<file path="src/rtl/adc_pulse_generator.sv">
// -----------------------------------------------------------------------------
// adc_pulse_generator
//
// Synthetic ADC sample source. Produces detector-like pulses on a programmable
// baseline: a linear rise made of 2^rise_shift equal steps up to the latched
// amplitude, then an exponential decay (tail -= tail >> decay_shift each
// sample). Optional pseudo-random noise comes from a 16-bit Fibonacci LFSR.
// One signed sample is produced every clock.
//
// Ports:
//   clk          sample clock
//   reset        asynchronous, active-high reset
//   trigger      pulse request, level-sampled on every clk edge
//   amplitude    unsigned pulse height (SIZE_ADC_DATA-1 bits)
//   rise_shift   rise lasts 2^rise_shift samples
//   decay_shift  decay factor, tail -= tail >> decay_shift per sample
//   baseline     signed DC offset, applied immediately
//   noise_en     add LFSR noise to the output, applied immediately
//   adc_data     registered signed sample
//   busy         high while a pulse is in progress
//   pulse_start  one-cycle strobe when a trigger is accepted
//   missed_cnt   saturating count of triggers ignored while busy
// -----------------------------------------------------------------------------
module adc_pulse_generator #(
  parameter int          SIZE_ADC_DATA = 12,
  parameter int          NOISE_BITS    = 3,
  parameter logic [15:0] LFSR_SEED     = 16'hACE1
) (
  input  logic                            clk,
  input  logic                            reset,
  input  logic                            trigger,
  input  logic        [SIZE_ADC_DATA-2:0] amplitude,
  input  logic        [2:0]               rise_shift,
  input  logic        [3:0]               decay_shift,
  input  logic signed [SIZE_ADC_DATA-1:0] baseline,
  input  logic                            noise_en,
  output logic signed [SIZE_ADC_DATA-1:0] adc_data,
  output logic                            busy,
  output logic                            pulse_start,
  output logic        [7:0]               missed_cnt
);

  localparam int W  = SIZE_ADC_DATA;
  localparam int TW = SIZE_ADC_DATA - 1;  // tail / amplitude width
  localparam int SW = SIZE_ADC_DATA + 2;  // headroom for baseline + tail + noise

  localparam logic signed [SW-1:0] SAT_MAX      = SW'((2 ** (W - 1)) - 1);
  localparam logic signed [SW-1:0] SAT_MIN      = SW'(-(2 ** (W - 1)));
  localparam logic signed [SW-1:0] NOISE_OFFSET = SW'(2 ** (NOISE_BITS - 1));

  typedef enum logic [1:0] {
    IDLE  = 2'd0,
    RISE  = 2'd1,
    DECAY = 2'd2
  } state_t;

  state_t state_reg, state_next;

  logic [TW-1:0] tail_reg, tail_next;
  logic [TW-1:0] amp_reg, amp_next;
  logic [TW-1:0] inc_reg, inc_next;
  logic [2:0]    rs_reg, rs_next;
  logic [3:0]    ds_reg, ds_next;
  logic [6:0]    cnt_reg, cnt_next;
  logic [7:0]    missed_reg, missed_next;
  logic          pulse_start_reg, pulse_start_next;
  logic          busy_reg;
  logic [15:0]   lfsr_reg, lfsr_next;
  logic signed [W-1:0] adc_reg, adc_next;

  // ---------------------------------------------------------------------------
  // LFSR: shift left, feedback from taps 15, 13, 12, 10 into bit 0.
  // ---------------------------------------------------------------------------
  logic lfsr_feedback;
  assign lfsr_feedback = lfsr_reg[15] ^ lfsr_reg[13] ^ lfsr_reg[12] ^ lfsr_reg[10];
  assign lfsr_next[0]  = lfsr_feedback;

  genvar gi;
  generate
    for (gi = 1; gi < 16; gi++) begin : g_lfsr_shift
      assign lfsr_next[gi] = lfsr_reg[gi-1];
    end
  endgenerate

  // ---------------------------------------------------------------------------
  // Rise bookkeeping. cnt counts rise edges already taken; the rise ends on the
  // edge where cnt+1 reaches 2^rs-1, so the last rise sample is amp exactly
  // (absorbing any truncation of amp >> rs). Widened to 8 bits so rs=7 fits.
  // ---------------------------------------------------------------------------
  logic [7:0] cnt_inc;
  logic [7:0] rise_last;
  assign cnt_inc   = {1'b0, cnt_reg} + 8'd1;
  assign rise_last = (8'd1 << rs_reg) - 8'd1;

  logic [TW-1:0] decay_step;
  assign decay_step = tail_reg >> ds_reg;

  // ---------------------------------------------------------------------------
  // Next-state / datapath logic.
  // ---------------------------------------------------------------------------
  always_comb begin
    state_next       = state_reg;
    tail_next        = tail_reg;
    amp_next         = amp_reg;
    inc_next         = inc_reg;
    rs_next          = rs_reg;
    ds_next          = ds_reg;
    cnt_next         = cnt_reg;
    pulse_start_next = 1'b0;
    missed_next      = missed_reg;

    case (state_reg)
      IDLE: begin
        if (trigger) begin
          amp_next         = amplitude;
          rs_next          = rise_shift;
          ds_next          = decay_shift;
          inc_next         = amplitude >> rise_shift;
          cnt_next         = '0;
          pulse_start_next = 1'b1;
          if (rise_shift == 3'd0) begin
            tail_next  = amplitude;
            state_next = DECAY;
          end else begin
            tail_next  = amplitude >> rise_shift;
            state_next = RISE;
          end
        end
      end

      RISE: begin
        cnt_next = cnt_inc[6:0];
        if (cnt_inc == rise_last) begin
          tail_next  = amp_reg;
          state_next = DECAY;
        end else begin
          tail_next = tail_reg + inc_reg;
        end
      end

      DECAY: begin
        // A zero step would never terminate, so it ends the pulse instead.
        if ((ds_reg == 4'd0) || (decay_step == '0)) begin
          tail_next  = '0;
          state_next = IDLE;
        end else begin
          tail_next = tail_reg - decay_step;
        end
      end

      default: begin
        tail_next  = '0;
        state_next = IDLE;
      end
    endcase

    // Any trigger seen while not IDLE is dropped, including the DECAY exit edge.
    if (trigger && (state_reg != IDLE) && (missed_reg != 8'hFF)) begin
      missed_next = missed_reg + 8'd1;
    end
  end

  // ---------------------------------------------------------------------------
  // Output sample: sat(baseline + tail + noise) using this cycle's tail/LFSR,
  // so the pulse appears on adc_data one cycle after the tail register.
  // ---------------------------------------------------------------------------
  logic signed [SW-1:0] noise_val;
  logic signed [SW-1:0] sum_val;
  logic signed [SW-1:0] sum_sat;

  always_comb begin
    noise_val = '0;
    if (noise_en) begin
      noise_val = $signed({{(SW-NOISE_BITS){1'b0}}, lfsr_reg[NOISE_BITS-1:0]}) - NOISE_OFFSET;
    end

    sum_val = $signed({{(SW-W){baseline[W-1]}}, baseline})
            + $signed({{(SW-TW){1'b0}}, tail_reg})
            + noise_val;

    if (sum_val > SAT_MAX) begin
      sum_sat = SAT_MAX;
    end else if (sum_val < SAT_MIN) begin
      sum_sat = SAT_MIN;
    end else begin
      sum_sat = sum_val;
    end

    adc_next = sum_sat[W-1:0];
  end

  // ---------------------------------------------------------------------------
  // State register. busy is registered alongside the state so it matches the
  // state that the current tail sample belongs to.
  // ---------------------------------------------------------------------------
  always_ff @(posedge clk or posedge reset) begin
    if (reset) begin
      state_reg       <= IDLE;
      tail_reg        <= '0;
      amp_reg         <= '0;
      inc_reg         <= '0;
      rs_reg          <= '0;
      ds_reg          <= '0;
      cnt_reg         <= '0;
      pulse_start_reg <= 1'b0;
      missed_reg      <= '0;
      busy_reg        <= 1'b0;
      lfsr_reg        <= LFSR_SEED;
      adc_reg         <= '0;
    end else begin
      state_reg       <= state_next;
      tail_reg        <= tail_next;
      amp_reg         <= amp_next;
      inc_reg         <= inc_next;
      rs_reg          <= rs_next;
      ds_reg          <= ds_next;
      cnt_reg         <= cnt_next;
      pulse_start_reg <= pulse_start_next;
      missed_reg      <= missed_next;
      busy_reg        <= (state_next != IDLE);
      lfsr_reg        <= lfsr_next;
      adc_reg         <= adc_next;
    end
  end

  assign adc_data    = adc_reg;
  assign busy        = busy_reg;
  assign pulse_start = pulse_start_reg;
  assign missed_cnt  = missed_reg;

endmodule
</file>
<file path="config.mk">
export PLATFORM = ihp-sg13g2
export DESIGN_NAME = adc_pulse_generator
export DESIGN_NICKNAME = d
export VERILOG_FILES = /design/src/rtl/adc_pulse_generator.sv
export SDC_FILE = /design/constraint.sdc
export NUM_CORES = 1
export LEC_CHECK = 0
export BUFFER_PORTS_ARGS = -buffer_cell sg13g2_buf_2
export CELL_PAD_IN_SITES_DETAIL_PLACEMENT = 0
export CELL_PAD_IN_SITES_GLOBAL_PLACEMENT = 1
export CORE_MARGIN = 20
export CORE_UTILIZATION = 49
export CTS_BUF_LIST = sg13g2_buf_8 sg13g2_buf_16
export CTS_CLUSTER_SIZE = 8
export DETAILED_ROUTE_END_ITERATION = 8
export PLACE_DENSITY = 0.93
export SLEW_MARGIN = 20
export SYNTH_ARGS = -nofsm -noshare
export SYNTH_HDL_FRONTEND = slang
export SYNTH_SLANG_ARGS = --single-unit
export TNS_END_PERCENT = 50
</file>
<file path="constraint.sdc">
create_clock -name clk -period 2.7 [get_ports clk]
set_clock_uncertainty 0.15 [all_clocks]
set_input_delay 0 -clock clk [delete_from_list [all_inputs] [get_ports clk]]
set_output_delay 0 -clock clk [all_outputs]
set_load 0.005 [all_outputs]
</file>
* Word-level counts from Yosys, hierarchy flattened
Index checks and enable logic that the tools add are counted.
** Storage, ports and cells
- Register bits after elaboration :: 87
- Input bits :: 34
- Word-level logic and storage cells :: 62
** Operators by class
- Add/sub/neg operators :: 8
- Order comparisons :: 2
- Equality and inequality tests :: 5
- Shift-type cells :: 3
- Muxes and demuxes :: 17
- Bitwise operators :: 3
- Reduce and logical (&&, ||, !) cells :: 12
** Operators by type and width (count)
- $mux W11 :: 4
- $pmux W11 S3 :: 1
- $mux W12 :: 2
- $add A13 B14 Y14 :: 1
- $gt A14 B12 Y1 const B :: 1
- $lt A14 B12 Y1 const B :: 1
- $mux W14 :: 1
- $pmux W7 S2 :: 1
- $add A12 B12 Y13 :: 1
- $add A11 B11 Y11 :: 1
- $logic_not A11 Y1 :: 1
- $shr A11 B3 Y11 :: 1
- $shr A11 B4 Y11 :: 1
- $sub A11 B11 Y11 :: 1
- $add A7 B1 Y8 const B :: 1
- $add A8 B1 Y8 const B :: 1
- $eq A8 B8 Y1 :: 1
- $mux W2 :: 4
- $ne A8 B8 Y1 const B :: 1
- $shl A1 B3 Y8 const A :: 1
- $sub A8 B1 Y8 const B :: 1
- $mux W7 :: 1
- $pmux W2 S3 :: 1
- $reduce_bool A2 Y1 :: 3
- other kinds (12) :: 17

* Longest topological paths before layout
Gate-level depths: netlist (run 1).
- Depth in word-level cells :: 6
- Gate-level depth with buffers :: 16
- Mapped depth without buffers :: 12

* Worst setup path before layout (run 1)
OpenSTA, ideal clock, no wires.
- Kind :: reg-to-reg
- Start point :: register lfsr_reg[2]
- End point :: register adc_reg[8] (netlist: adc_data[8])
- Arrival :: 2058 ps
- Data required time :: 2427 ps
- Slack :: 369 ps
- Stages on the path, launching flop included :: 16
- Buffers on the path :: 3
- Period minus slack after synthesis :: 2331 ps
- Cell sequence :: dfrbpq_1 > nand2b_2 > buf_8 > xnor2_1 > o21ai_1 > a221oi_1 > o21ai_1 > a221oi_1 > buf_4 > o21ai_1 > a221oi_1 > nand4_1 > a221oi_1 > a21o_2 > buf_8 > a21oi_2
** Between the ends
- Longest elaborated chain between the ends :: 6
- Elaborated cells on any way between the ends :: 7
- Classes of those cells :: add/sub (2); order compare (2); mux (3)
** RTL lines
- start: declaration :: line 68 : logic [15:0] lfsr_reg, lfsr_next;
- start signal: assignment :: line 221 : lfsr_reg <= lfsr_next;
- $sub A3 B3 Y4 (*) :: line 174 : noise_val = $signed({{(SW-NOISE_BITS){1'b0}}, lfsr_reg[NOISE_BITS-1:0]}) - NOISE_OFFSET;
- $mux W14 (*) :: line 173 : if (noise_en) begin
- $add A13 B14 Y14 (*) :: line 179 : + noise_val;
- $lt A14 B12 Y1 :: line 183 : end else if (sum_val < SAT_MIN) begin
- $mux W12 :: line 183
- $mux W12 (*) :: line 181 : if (sum_val > SAT_MAX) begin
- named net sum_sat[8] :: line 169 : logic signed [SW-1:0] sum_sat;
- end signal: assignment :: line 222 : adc_reg <= adc_next;
- end: declaration :: line 69 : logic signed [W-1:0] adc_reg, adc_next;
Mark *: on every way through the listed nets, which the timed path passes. The rest lies on a longest branch.
A chain may end at the register's enable or synchronous reset.

* Worst setup path after layout (run 1)
- Start point :: register tail_reg[4]
- End point :: register adc_reg[2] (netlist: adc_data[2])
** Between the ends
- Longest elaborated chain between the ends :: 5
- Elaborated cells on any way between the ends :: 6
- Classes of those cells :: add/sub (2); order compare (2); mux (2)
** RTL lines
- start: declaration :: line 59 : logic [TW-1:0] tail_reg, tail_next;
- start signal: assignment :: line 212 : tail_reg <= tail_next;
- $add A12 B12 Y13 (*) :: line 178 : + $signed({{(SW-TW){1'b0}}, tail_reg})
- $add A13 B14 Y14 (*) :: line 179
- $lt A14 B12 Y1 :: line 183
- $mux W12 :: line 183
- $mux W12 (*) :: line 181
- named net sum_sat[2] :: line 169
Marks and branches as above.

==> impl_metrics.csv, run 1 <==
group,metric,value,unit
clocking,cts_max_path_buffers,2,
setup_path,r2r-start,"tail_reg[4]",
cells_and_area,nets,1029,
yosys,netlist_area,12600,um2
yosys,synth_seq_cells,87,
clocking,h-tree-depth,4,
die,die_w,200,um
grt,grt_first_pass_wirelength,38900,um
clocking,clock-sinks,87,
drt,wl_per_cell,24.3,um
sta,max_freq,0.393,GHz
sta,fin_crit_sh,94.2,%
sta,finalSetupViolCount,0,
place,dp_slack,67.3,ps
min_path,hold_path_class,"input pin to flip-flop",
setup_path,r2r_slack,160,ps
cells_and_area,areaGrowthSynthToFinish,14.1,%
setup_path,r2r-end,"adc_data[2]",
sta,fin_tns_setup,0,ps
power,pwr_density_cell,245,nW/um2
min_path,hold_end,"adc_data[4]",
setup_path,critPathMaxStageDelay,240,ps
die,fp.dieH,200,um
drt,detail-route-antenna-nets,0,
grt,grt_max_degree,17,
yosys,ys_warn_count,1,
power,peakVddDrop,0.00367,V
die,ioPinCount,56,
clocking,cts_tree,"built",
yosys,syn_area_per_cell,14.2,um2
grt,grt_usage,8.26,%
sta,setup_slack,157,ps
setup_path,cp.required,2730,ps
min_path,worstHoldPathCells,6,
die,coreArea,24800,um2
sta,tightest_slew,379,ps
die,dieArea,40200,um2
cells_and_area,multi_input_area,7340,um2
power,p_leak,745,nW
drt,vias_per_cell,6.45,
die,num_tap_cells,0,
setup_path,cp_max_fo,8,
drt,wl,24400,um
drt,wl_metal2,12500,um
setup_path,crit_chain,"xor2_1 > nor3_1 > o21ai_1 > o21ai_1 > a21o_1 > a221oi_1 > buf_2 > nor2_1 > a221oi_1 > nand4_1 > buf_1 > a21oi_2 > and3_1 > buf_8 > o21ai_1",
yosys,ys_types,33,
setup_path,crit_path_top_delay_cell,"xor2_1",
setup_path,crit_path_end_kind,"flip-flop",
yosys,synth_largest_area_cell,"dfrbpq_1",
drt,drt_iter0_drc,411,
min_path,min-delay-start,"baseline[2]",
cells_and_area,nFillCells,1320,
place,hpwl,18500,um
die,row_count,41,
yosys,ys.flop_type,"dfrbpq_1",
setup_path,cpMostUsedCell,"o21ai_1",
yosys,ys_seq_area_share,33.8,%
sta,fin_crit,2540,ps
cells_and_area,drive_above_1_share,9.08,%
cells_and_area,largest_register_ff_count,16,
drt,drc,0,
setup_path,reg2reg_depth,15,
yosys,synth_cells,885,
grt,first_global_vias,6339,
grt,grt-ovfl-total,0,
place,gp_congestion,0.523,
setup_path,path_class,"flip-flop to flip-flop",
cells_and_area,diodes,0,
clocking,clockRootBuffer,"buf_8",
drt,num_vias,6466,
clocking,clkSlewWorstSetupHoldPaths,30,ps
sta,drv_fanout,1,
sta,drv_slew,0,
setup_path,cp.arrival,2570,ps
yosys,synth_area_leaders,"dfrbpq_1 34%, o21ai_1 7.1%, mux2_1 7.1%",
cells_and_area,ff_latch_area,4260,um2
sta,relSlewSlack,84.9,%
drt,wl_metal4,1010,um
grt,antenna_found_initial,0,
die,initial_core_util,50.9,%
place,portBuffers,55,
drt,routed-wl-metal3,10900,um
sta,final_hold_viol_count,0,
clocking,clk_latency,300,ps
clocking,cts_buffers,17,
drt,drtPass1Iterations,5,
outcome,status,"finished with violations",
flow_run,maxCapViolations,0,
yosys,synth_top_area_share,33.8,%
setup_path,crit_path_start_kind,"flip-flop",
yosys,syn_nets,919,
outcome,violations,"max-fanout violations",
[placed cells by master (no fill, tap or decap), types with 7 or more instances in the layout]
cell type,count
o21ai_1,99
nand2_1,87
dfrbpq_1,86
buf_1,78
buf_2,60
nor2_1,59
inv_1,59
a21oi_1,57
xnor2_1,55
mux2_1,49
a22oi_1,35
nand3_1,32
dlygate4sd3_1,32
nor3_1,31
and2_1,21
xor2_1,21
a221oi_1,19
a21o_1,19
buf_16,16
nor2b_1,12
mux4_1,11
nand4_1,9
nand2b_1,9
or2_1,8
nor4_1,7
[final cells by class]
| class | instances | area share [%] |
|---|---|---|
| clock buffer | 17 | 5.21 |
| clock inverter | 9 | 0.341 |
| multi-input combinational | 665 | 51.0 |
| sequential | 87 | 29.6 |
| timing repair buffer | 173 | 11.8 |
| inverter | 51 | 1.94 |
[metal layers]
layer	global-route usage, %	up-vias	share of wire, %
Metal3	13.1	162	45
Metal2	20.6	2926	51
Metal5	0	-	0.041
Metal1	-	3376	-
Metal4	0.134	2	4.2
[cells by family (layout without fill, tap and decap cells)]
logic type,after synthesis,count (layout),share of synthesized area (%)
buffers and inverters,133,250,8.28
AND/OR/NAND/NOR,295,295,19.9
XOR/XNOR,76,76,8.75
flip-flops,87,87,33.8
multiplexers,60,60,10.4
AO/OA/AOI/OAI,234,234,18.8
[repair_timing]
item	CTS	global route
endpoints found under the setup margin	0	15
setup buffers	0	6
endpoints found under the hold margin	48	0
gates resized for setup	0	8
hold buffers	32	0
[worst max path at each step]
stage                      startpoint          end  slack (ps)  depth (start not counted)
after CTS                   ds_reg[0]  tail_reg[9]          30                         14
after global placement      ds_reg[0]  tail_reg[9]         100                         14
after detailed placement    ds_reg[0]  tail_reg[9]          70                         14
after global routing      lfsr_reg[0]  adc_data[5]         -50                         15
final                     tail_reg[4]  adc_data[2]         160                         15
after floorplan           lfsr_reg[2]  adc_data[8]         370                         15
[cell usage after synthesis, types with 9 or more instances]
library cell,instances
nand4_1,9
buf_2,11
mux4_1,11
a22oi_1,35
nand3_1,32
dfrbpq_1,87
xnor2_1,55
nor3_1,31
nor2b_1,13
nor4_1,9
a21oi_1,59
nand2_1,87
a221oi_1,19
nor2_1,59
o21ai_1,99
xor2_1,21
buf_1,59
a21o_1,19
inv_1,51
nand2b_1,9
and2_1,21
mux2_1,49
[stage by stage]
stage               cell area [um2]  std cells  power, mW  util [%]  hold WS (ps)
finish                        14400       1002       3.52      58.1          36.9
global route                  14400       1002       3.63      58.1          51.7
CTS                           14300        996       3.54      57.7          15.6
detailed placement            13000        938       2.18      52.4          37.7
global placement              13000        938       2.17      52.4          36.7
floorplan                     12600        885       2.05         -         -32.6
[where the power goes]
group / switching, mW / internal, mW
logic: 0.157 / 0.174
clock network: 0.429 / 0.897
registers: 0.0439 / 1.82
total: 0.630 / 2.89
[worst max-delay path: cells and delay by family (launching register included)]
kind / cells / cell delay (ps)
xor+xnor: 1 / 240
buf+inv: 3 / 380
flops: 1 / 220
simple gates: 4 / 530
compound gates: 7 / 900
Power figures use the tool's default switching activity.
==> run 2, diff against run 1 <==
- BUFFER_PORTS_ARGS: -buffer_cell sg13g2_buf_2 -> not set
- CORE_UTILIZATION: 49 -> 51
- DONT_BUFFER_PORTS: not set -> 1
==> impl_metrics.csv, run 2 (synthesis gave the netlist of run 1 again) <==
group,metric,value,unit
cells_and_area,nets,979,
setup_path,cp_max_fo,8,
power,pwr_density_cell,247,nW/um2
drt,drt_iter0_drc,419,
sta,finalSetupViolCount,0,
cells_and_area,final_cells,952,
grt,grt_max_degree,17,
drt,wl,25400,um
setup_path,reg2reg_depth,14,
place,gp_congestion,0.525,
sta,tightest_slew,402,ps
grt,grt_first_pass_wirelength,40000,um
cells_and_area,largest_register_ff_count,16,
setup_path,crit_path_end_kind,"flip-flop",
clocking,clockRootBuffer,"buf_8",
setup_path,path_class,"flip-flop to flip-flop",
clocking,clock-sinks,87,
die,die_w,197,um
grt,antenna_found_initial,0,
clocking,clk_latency,300,ps
grt,first_global_vias,6256,
die,ioPinCount,56,
die,fp.dieH,197,um
sta,relSlewSlack,84.0,%
grt,grt-ovfl-total,0,
sta,drv_fanout,1,
grt,grt_usage,8.65,%
die,initial_core_util,53.1,%
outcome,violations,"max-fanout violations",
die,coreArea,23700,um2
setup_path,crit_path_start_kind,"flip-flop",
die,dieArea,38900,um2
outcome,status,"finished with violations",
min_path,worstHoldPathCells,6,
cells_and_area,mostFrequentLayoutCell,"o21ai_1",
setup_path,cp.arrival,2610,ps
place,dp_slack,15.5,ps
sta,max_freq,0.386,GHz
cells_and_area,design_area,14000,um2
clocking,h-tree-depth,4,
die,num_tap_cells,0,
power,p_leak,701,nW
die,row_count,40,
sta,fin_crit_sh,96.1,%
drt,drc,0,
sta,final_hold_viol_count,0,
drt,wl_per_cell,26.7,um
cells_and_area,drive_above_1_share,3.78,%
flow_run,maxCapViolations,0,
cells_and_area,finish.utilization,58.9,%
drt,drtPass1Iterations,5,
cells_and_area,diodes,0,
drt,detail-route-antenna-nets,0,
place,dp_cells,873,
clocking,cts_buffers,17,
min_path,hold_path_class,"input pin to flip-flop",
place,portBuffers,0,
power,peakVddDrop,0.00479,V
clocking,clkSlewWorstSetupHoldPaths,30,ps
place,placed_area,12400,um2
place,hpwl,18400,um
sta,fin_crit,2590,ps
cells_and_area,areaGrowthSynthToFinish,10.9,%
sta,drv_slew,0,
sta,fin_tns_setup,0,ps
drt,num_vias,6417,
clocking,cts_max_path_buffers,2,
cells_and_area,layout_common_cells,"99 x o21ai_1, 87 x nand2_1, 86 x dfrbpq_1",
drt,vias_per_cell,6.74,
setup_path,cp.required,2720,ps
clocking,cts_tree,"built",
cells_and_area,nFillCells,1258,
sta,setup_slack,106,ps
==> run 2: cell types whose count changed in the layout (fill, tap and decap cells not counted), sizes merged <==
| cell | before | now |
|---|---|---|
| buf | 158 | 99 |
| dlygate4sd3 | 32 | 41 |
==> run 2: final cells by class <==
cell class	instances	area [um2]	area share (%)
Inverter	51	278	1.99
Timing Repair Buffer	123	1300	9.27
Multi-Input combinational cell	665	7340	52.5
Clock buffer	17	749	5.36
Clock inverter	9	49.0	0.351
Sequential cell	87	4260	30.5
==> run 2: repair_timing <==
action / 4_1_cts / 5_1_grt
endpoints found under the setup margin: 3 / 15
setup buffers: 0 / 8
pin swaps: 0 / 6
resized for setup: 1 / 10
endpoints found under the hold margin: 70 / 0
hold buffers: 41 / 0
==> run 2: worst paths after layout <==
kind                              from          end  slack, ps
max                        tail_reg[4]  adc_data[2]        110
min                        baseline[7]  adc_data[8]         20
max reg2reg                tail_reg[4]  adc_data[2]        110
min reg2reg                lfsr_reg[5]  lfsr_reg[6]         40
max in group asynchronous        reset   amp_reg[7]       1460
min in group asynchronous        reset  lfsr_reg[9]        200
==> run 2: worst max-delay path: stages, from the launching register on <==
cell and delay [ps]:
dfrbpq_1 230, xor2_1 220, buf_1 170, mux2_1 180, a21o_1 140, a221oi_1 100, buf_2 130, o21ai_1 100
a221oi_1 220, nand4_1 260, buf_1 130, a22oi_1 100, a21o_2 150, buf_2 130, o21ai_1 70
==> run 2: power by group <==
part	switching, mW	total, mW	internal, mW
Combinational	0.121	0.251	0.130
Clock	0.418	1.32	0.896
Sequential	0.0642	1.88	1.82
Total	0.604	3.45	2.84
==> run 2: per-layer routing <==
metal / routed length (um) / share of wire [%] / global-route usage [%] / vias up
Metal3: 11300 / 44 / 13.7 / 177
Metal4: 882 / 3.5 / 0.0799 / 2
Metal1: - / - / - / 3275
Metal5: 14 / 0.055 / 0 / -
Metal2: 13200 / 52 / 21.7 / 2963
==> run 2: stage by stage <==
step,hold WS [ps],total power [mW]
final,22.0,3.45
after global placement,-17.7,2.08
after CTS,0.935,3.45
after global routing,6.56,3.54
after floorplan,-32.6,2.05
after detailed placement,-17.0,2.09
==> run 3, diff against run 2 <==
- CORE_UTILIZATION: 51 -> 40
- GPL_TIMING_DRIVEN: not set -> 0
- PLACE_DENSITY: 0.93 -> 0.77
==> impl_metrics.csv, run 3 (synthesis gave the netlist of run 1 again) <==
group,metric,value,unit
place,dp_slack,-308,ps
grt,grt_max_degree,17,
setup_path,cp.required,2730,ps
drt,wl_metal2,14100,um
place,hpwl,21600,um
clocking,h-tree-depth,4,
drt,num_vias,6721,
drt,wl_per_cell,27.0,um
die,num_tap_cells,0,
clocking,cts_max_path_buffers,2,
clocking,cts_buffers,17,
cells_and_area,final_cells,1050,
clocking,cts_tree,"built",
drt,drt_iter0_drc,372,
drt,drc,0,
clocking,clkSlewWorstSetupHoldPaths,30,ps
setup_path,crit_path_start_kind,"flip-flop",
die,die_w,218,um
setup_path,crit_path_end_kind,"flip-flop",
drt,detail-route-antenna-nets,0,
clocking,clock-sinks,87,
power,pwr_density_cell,234,nW/um2
min_path,hold_path_class,"input pin to flip-flop",
grt,antenna_found_initial,0,
drt,routed-wl-metal3,13200,um
power,p_total,3.47,mW
sta,fin_crit_sh,94.7,%
outcome,status,"finished with violations",
die,ioPinCount,56,
sta,finalSetupViolCount,0,
setup_path,cp_max_fo,8,
sta,drv_fanout,1,
sta,final_hold_viol_count,0,
sta,tightest_slew,345,ps
place,portBuffers,0,
grt,grt_first_pass_wirelength,44100,um
setup_path,critPathMaxStageDelay,240,ps
sta,max_freq,0.391,GHz
setup_path,crit_chain,"buf_4 > buf_4 > buf_4 > mux4_1 > nand2_1 > nand3_1 > buf_1 > nor4_1 > nand4_1 > and4_1 > buf_1 > buf_1 > buf_2 > a21oi_1 > nand2b_1 > or2_1",
cells_and_area,nets,1077,
clocking,clk_latency,300,ps
clocking,clockRootBuffer,"buf_8",
cells_and_area,finish.utilization,48.2,%
setup_path,cp.arrival,2590,ps
drt,wl,28300,um
sta,fin_tns_setup,0,ps
grt,grt-ovfl-total,0,
die,dieArea,47300,um2
cells_and_area,diodes,0,
cells_and_area,areaGrowthSynthToFinish,17.8,%
cells_and_area,drive_above_1_share,7.05,%
setup_path,path_class,"flip-flop to flip-flop",
die,initial_core_util,40.9,%
drt,wl_metal4,1000,um
power,peakVddDrop,0.00533,V
sta,drv_slew,0,
power,p_leak,1080,nW
cells_and_area,mostFrequentLayoutCell,"buf_1",
place,dp_cells,947,
die,fp.dieH,218,um
die,coreArea,30800,um2
sta,setup_slack,143,ps
flow_run,maxCapViolations,0,
drt,vias_per_cell,6.40,
grt,first_global_vias,6699,
outcome,violations,"max-fanout violations",
drt,drtPass1Iterations,5,
sta,fin_crit,2560,ps
cells_and_area,layout_common_cells,"153 x buf_1, 99 x o21ai_1, 87 x nand2_1",
sta,relSlewSlack,86.2,%
setup_path,crit_path_top_delay_cell,"mux4_1",
grt,grt_usage,7.95,%
die,row_count,46,
place,gp_congestion,0.511,
cells_and_area,largest_register_ff_count,16,
-- run 3: cell types whose count changed in the layout (fill, tap and decap cells not counted), sizes merged --
cell         delta
dlygate4sd3    -11
buf           +109
-- run 3: metrics by stage --
stage	area (um2)	hold slack [ps]
finish	14800	25.7
global route	14800	15.5
CTS	14700	4.50
detailed placement	13100	-17.1
global placement	12600	-17.4
floorplan	12600	-32.6
-- run 3: where the power goes --
part           internal (mW)  switching, mW
clock                  0.897          0.427
sequential              1.82         0.0604
combinational          0.135          0.132
-- run 3: metal layers --
metal   track usage (%)  part of all wire (%)
Metal3             13.4                    47
Metal5                0                 0.081
Metal4            0.204                   3.5
Metal2             18.8                    50
-- run 3: final timing paths --
path / start / endpoint / slack, ps / depth (start not counted)
worst max-delay path: ds_reg[0] / busy / 140 / 16
worst min-delay path: amplitude[5] / inc_reg[0] / 30 / 3
worst max register to register: ds_reg[0] / busy / 140 / 16
worst min register to register: lfsr_reg[3] / lfsr_reg[4] / 40 / 0
max in group asynchronous: reset / inc_reg[2] / 1420 / 6
min in group asynchronous: reset / tail_reg[4] / 270 / 3
-- run 3: what timing repair did --
| action | in CTS | in global routing |
|---|---|---|
| pin swaps | 7 | 26 |
| setup endpoints to repair | 14 | 21 |
| setup buffers | 43 | 15 |
| gates resized for setup | 10 | 26 |
| hold buffers | 30 | 0 |
| hold endpoints to repair | 54 | 0 |
-- run 3: layout make-up --
cell class                 count  area [um2]
multi-input combinational    665        7370
timing repair buffer         142        1400
sequential                    87        4270
fill                        1841       16000
clock buffer                  17         749
buffer                        79         728
inverter                      51         281
clock inverter                 9        49.0
-- run 3: critical path: cells and delay by family (launching register included) --
family / cells / cell delay [ps]
buffers and inverters: 7 / 870
and+or+nand+nor: 7 / 900
AOI/OAI and AO/OA: 1 / 90
muxes: 1 / 240
DFF: 1 / 170
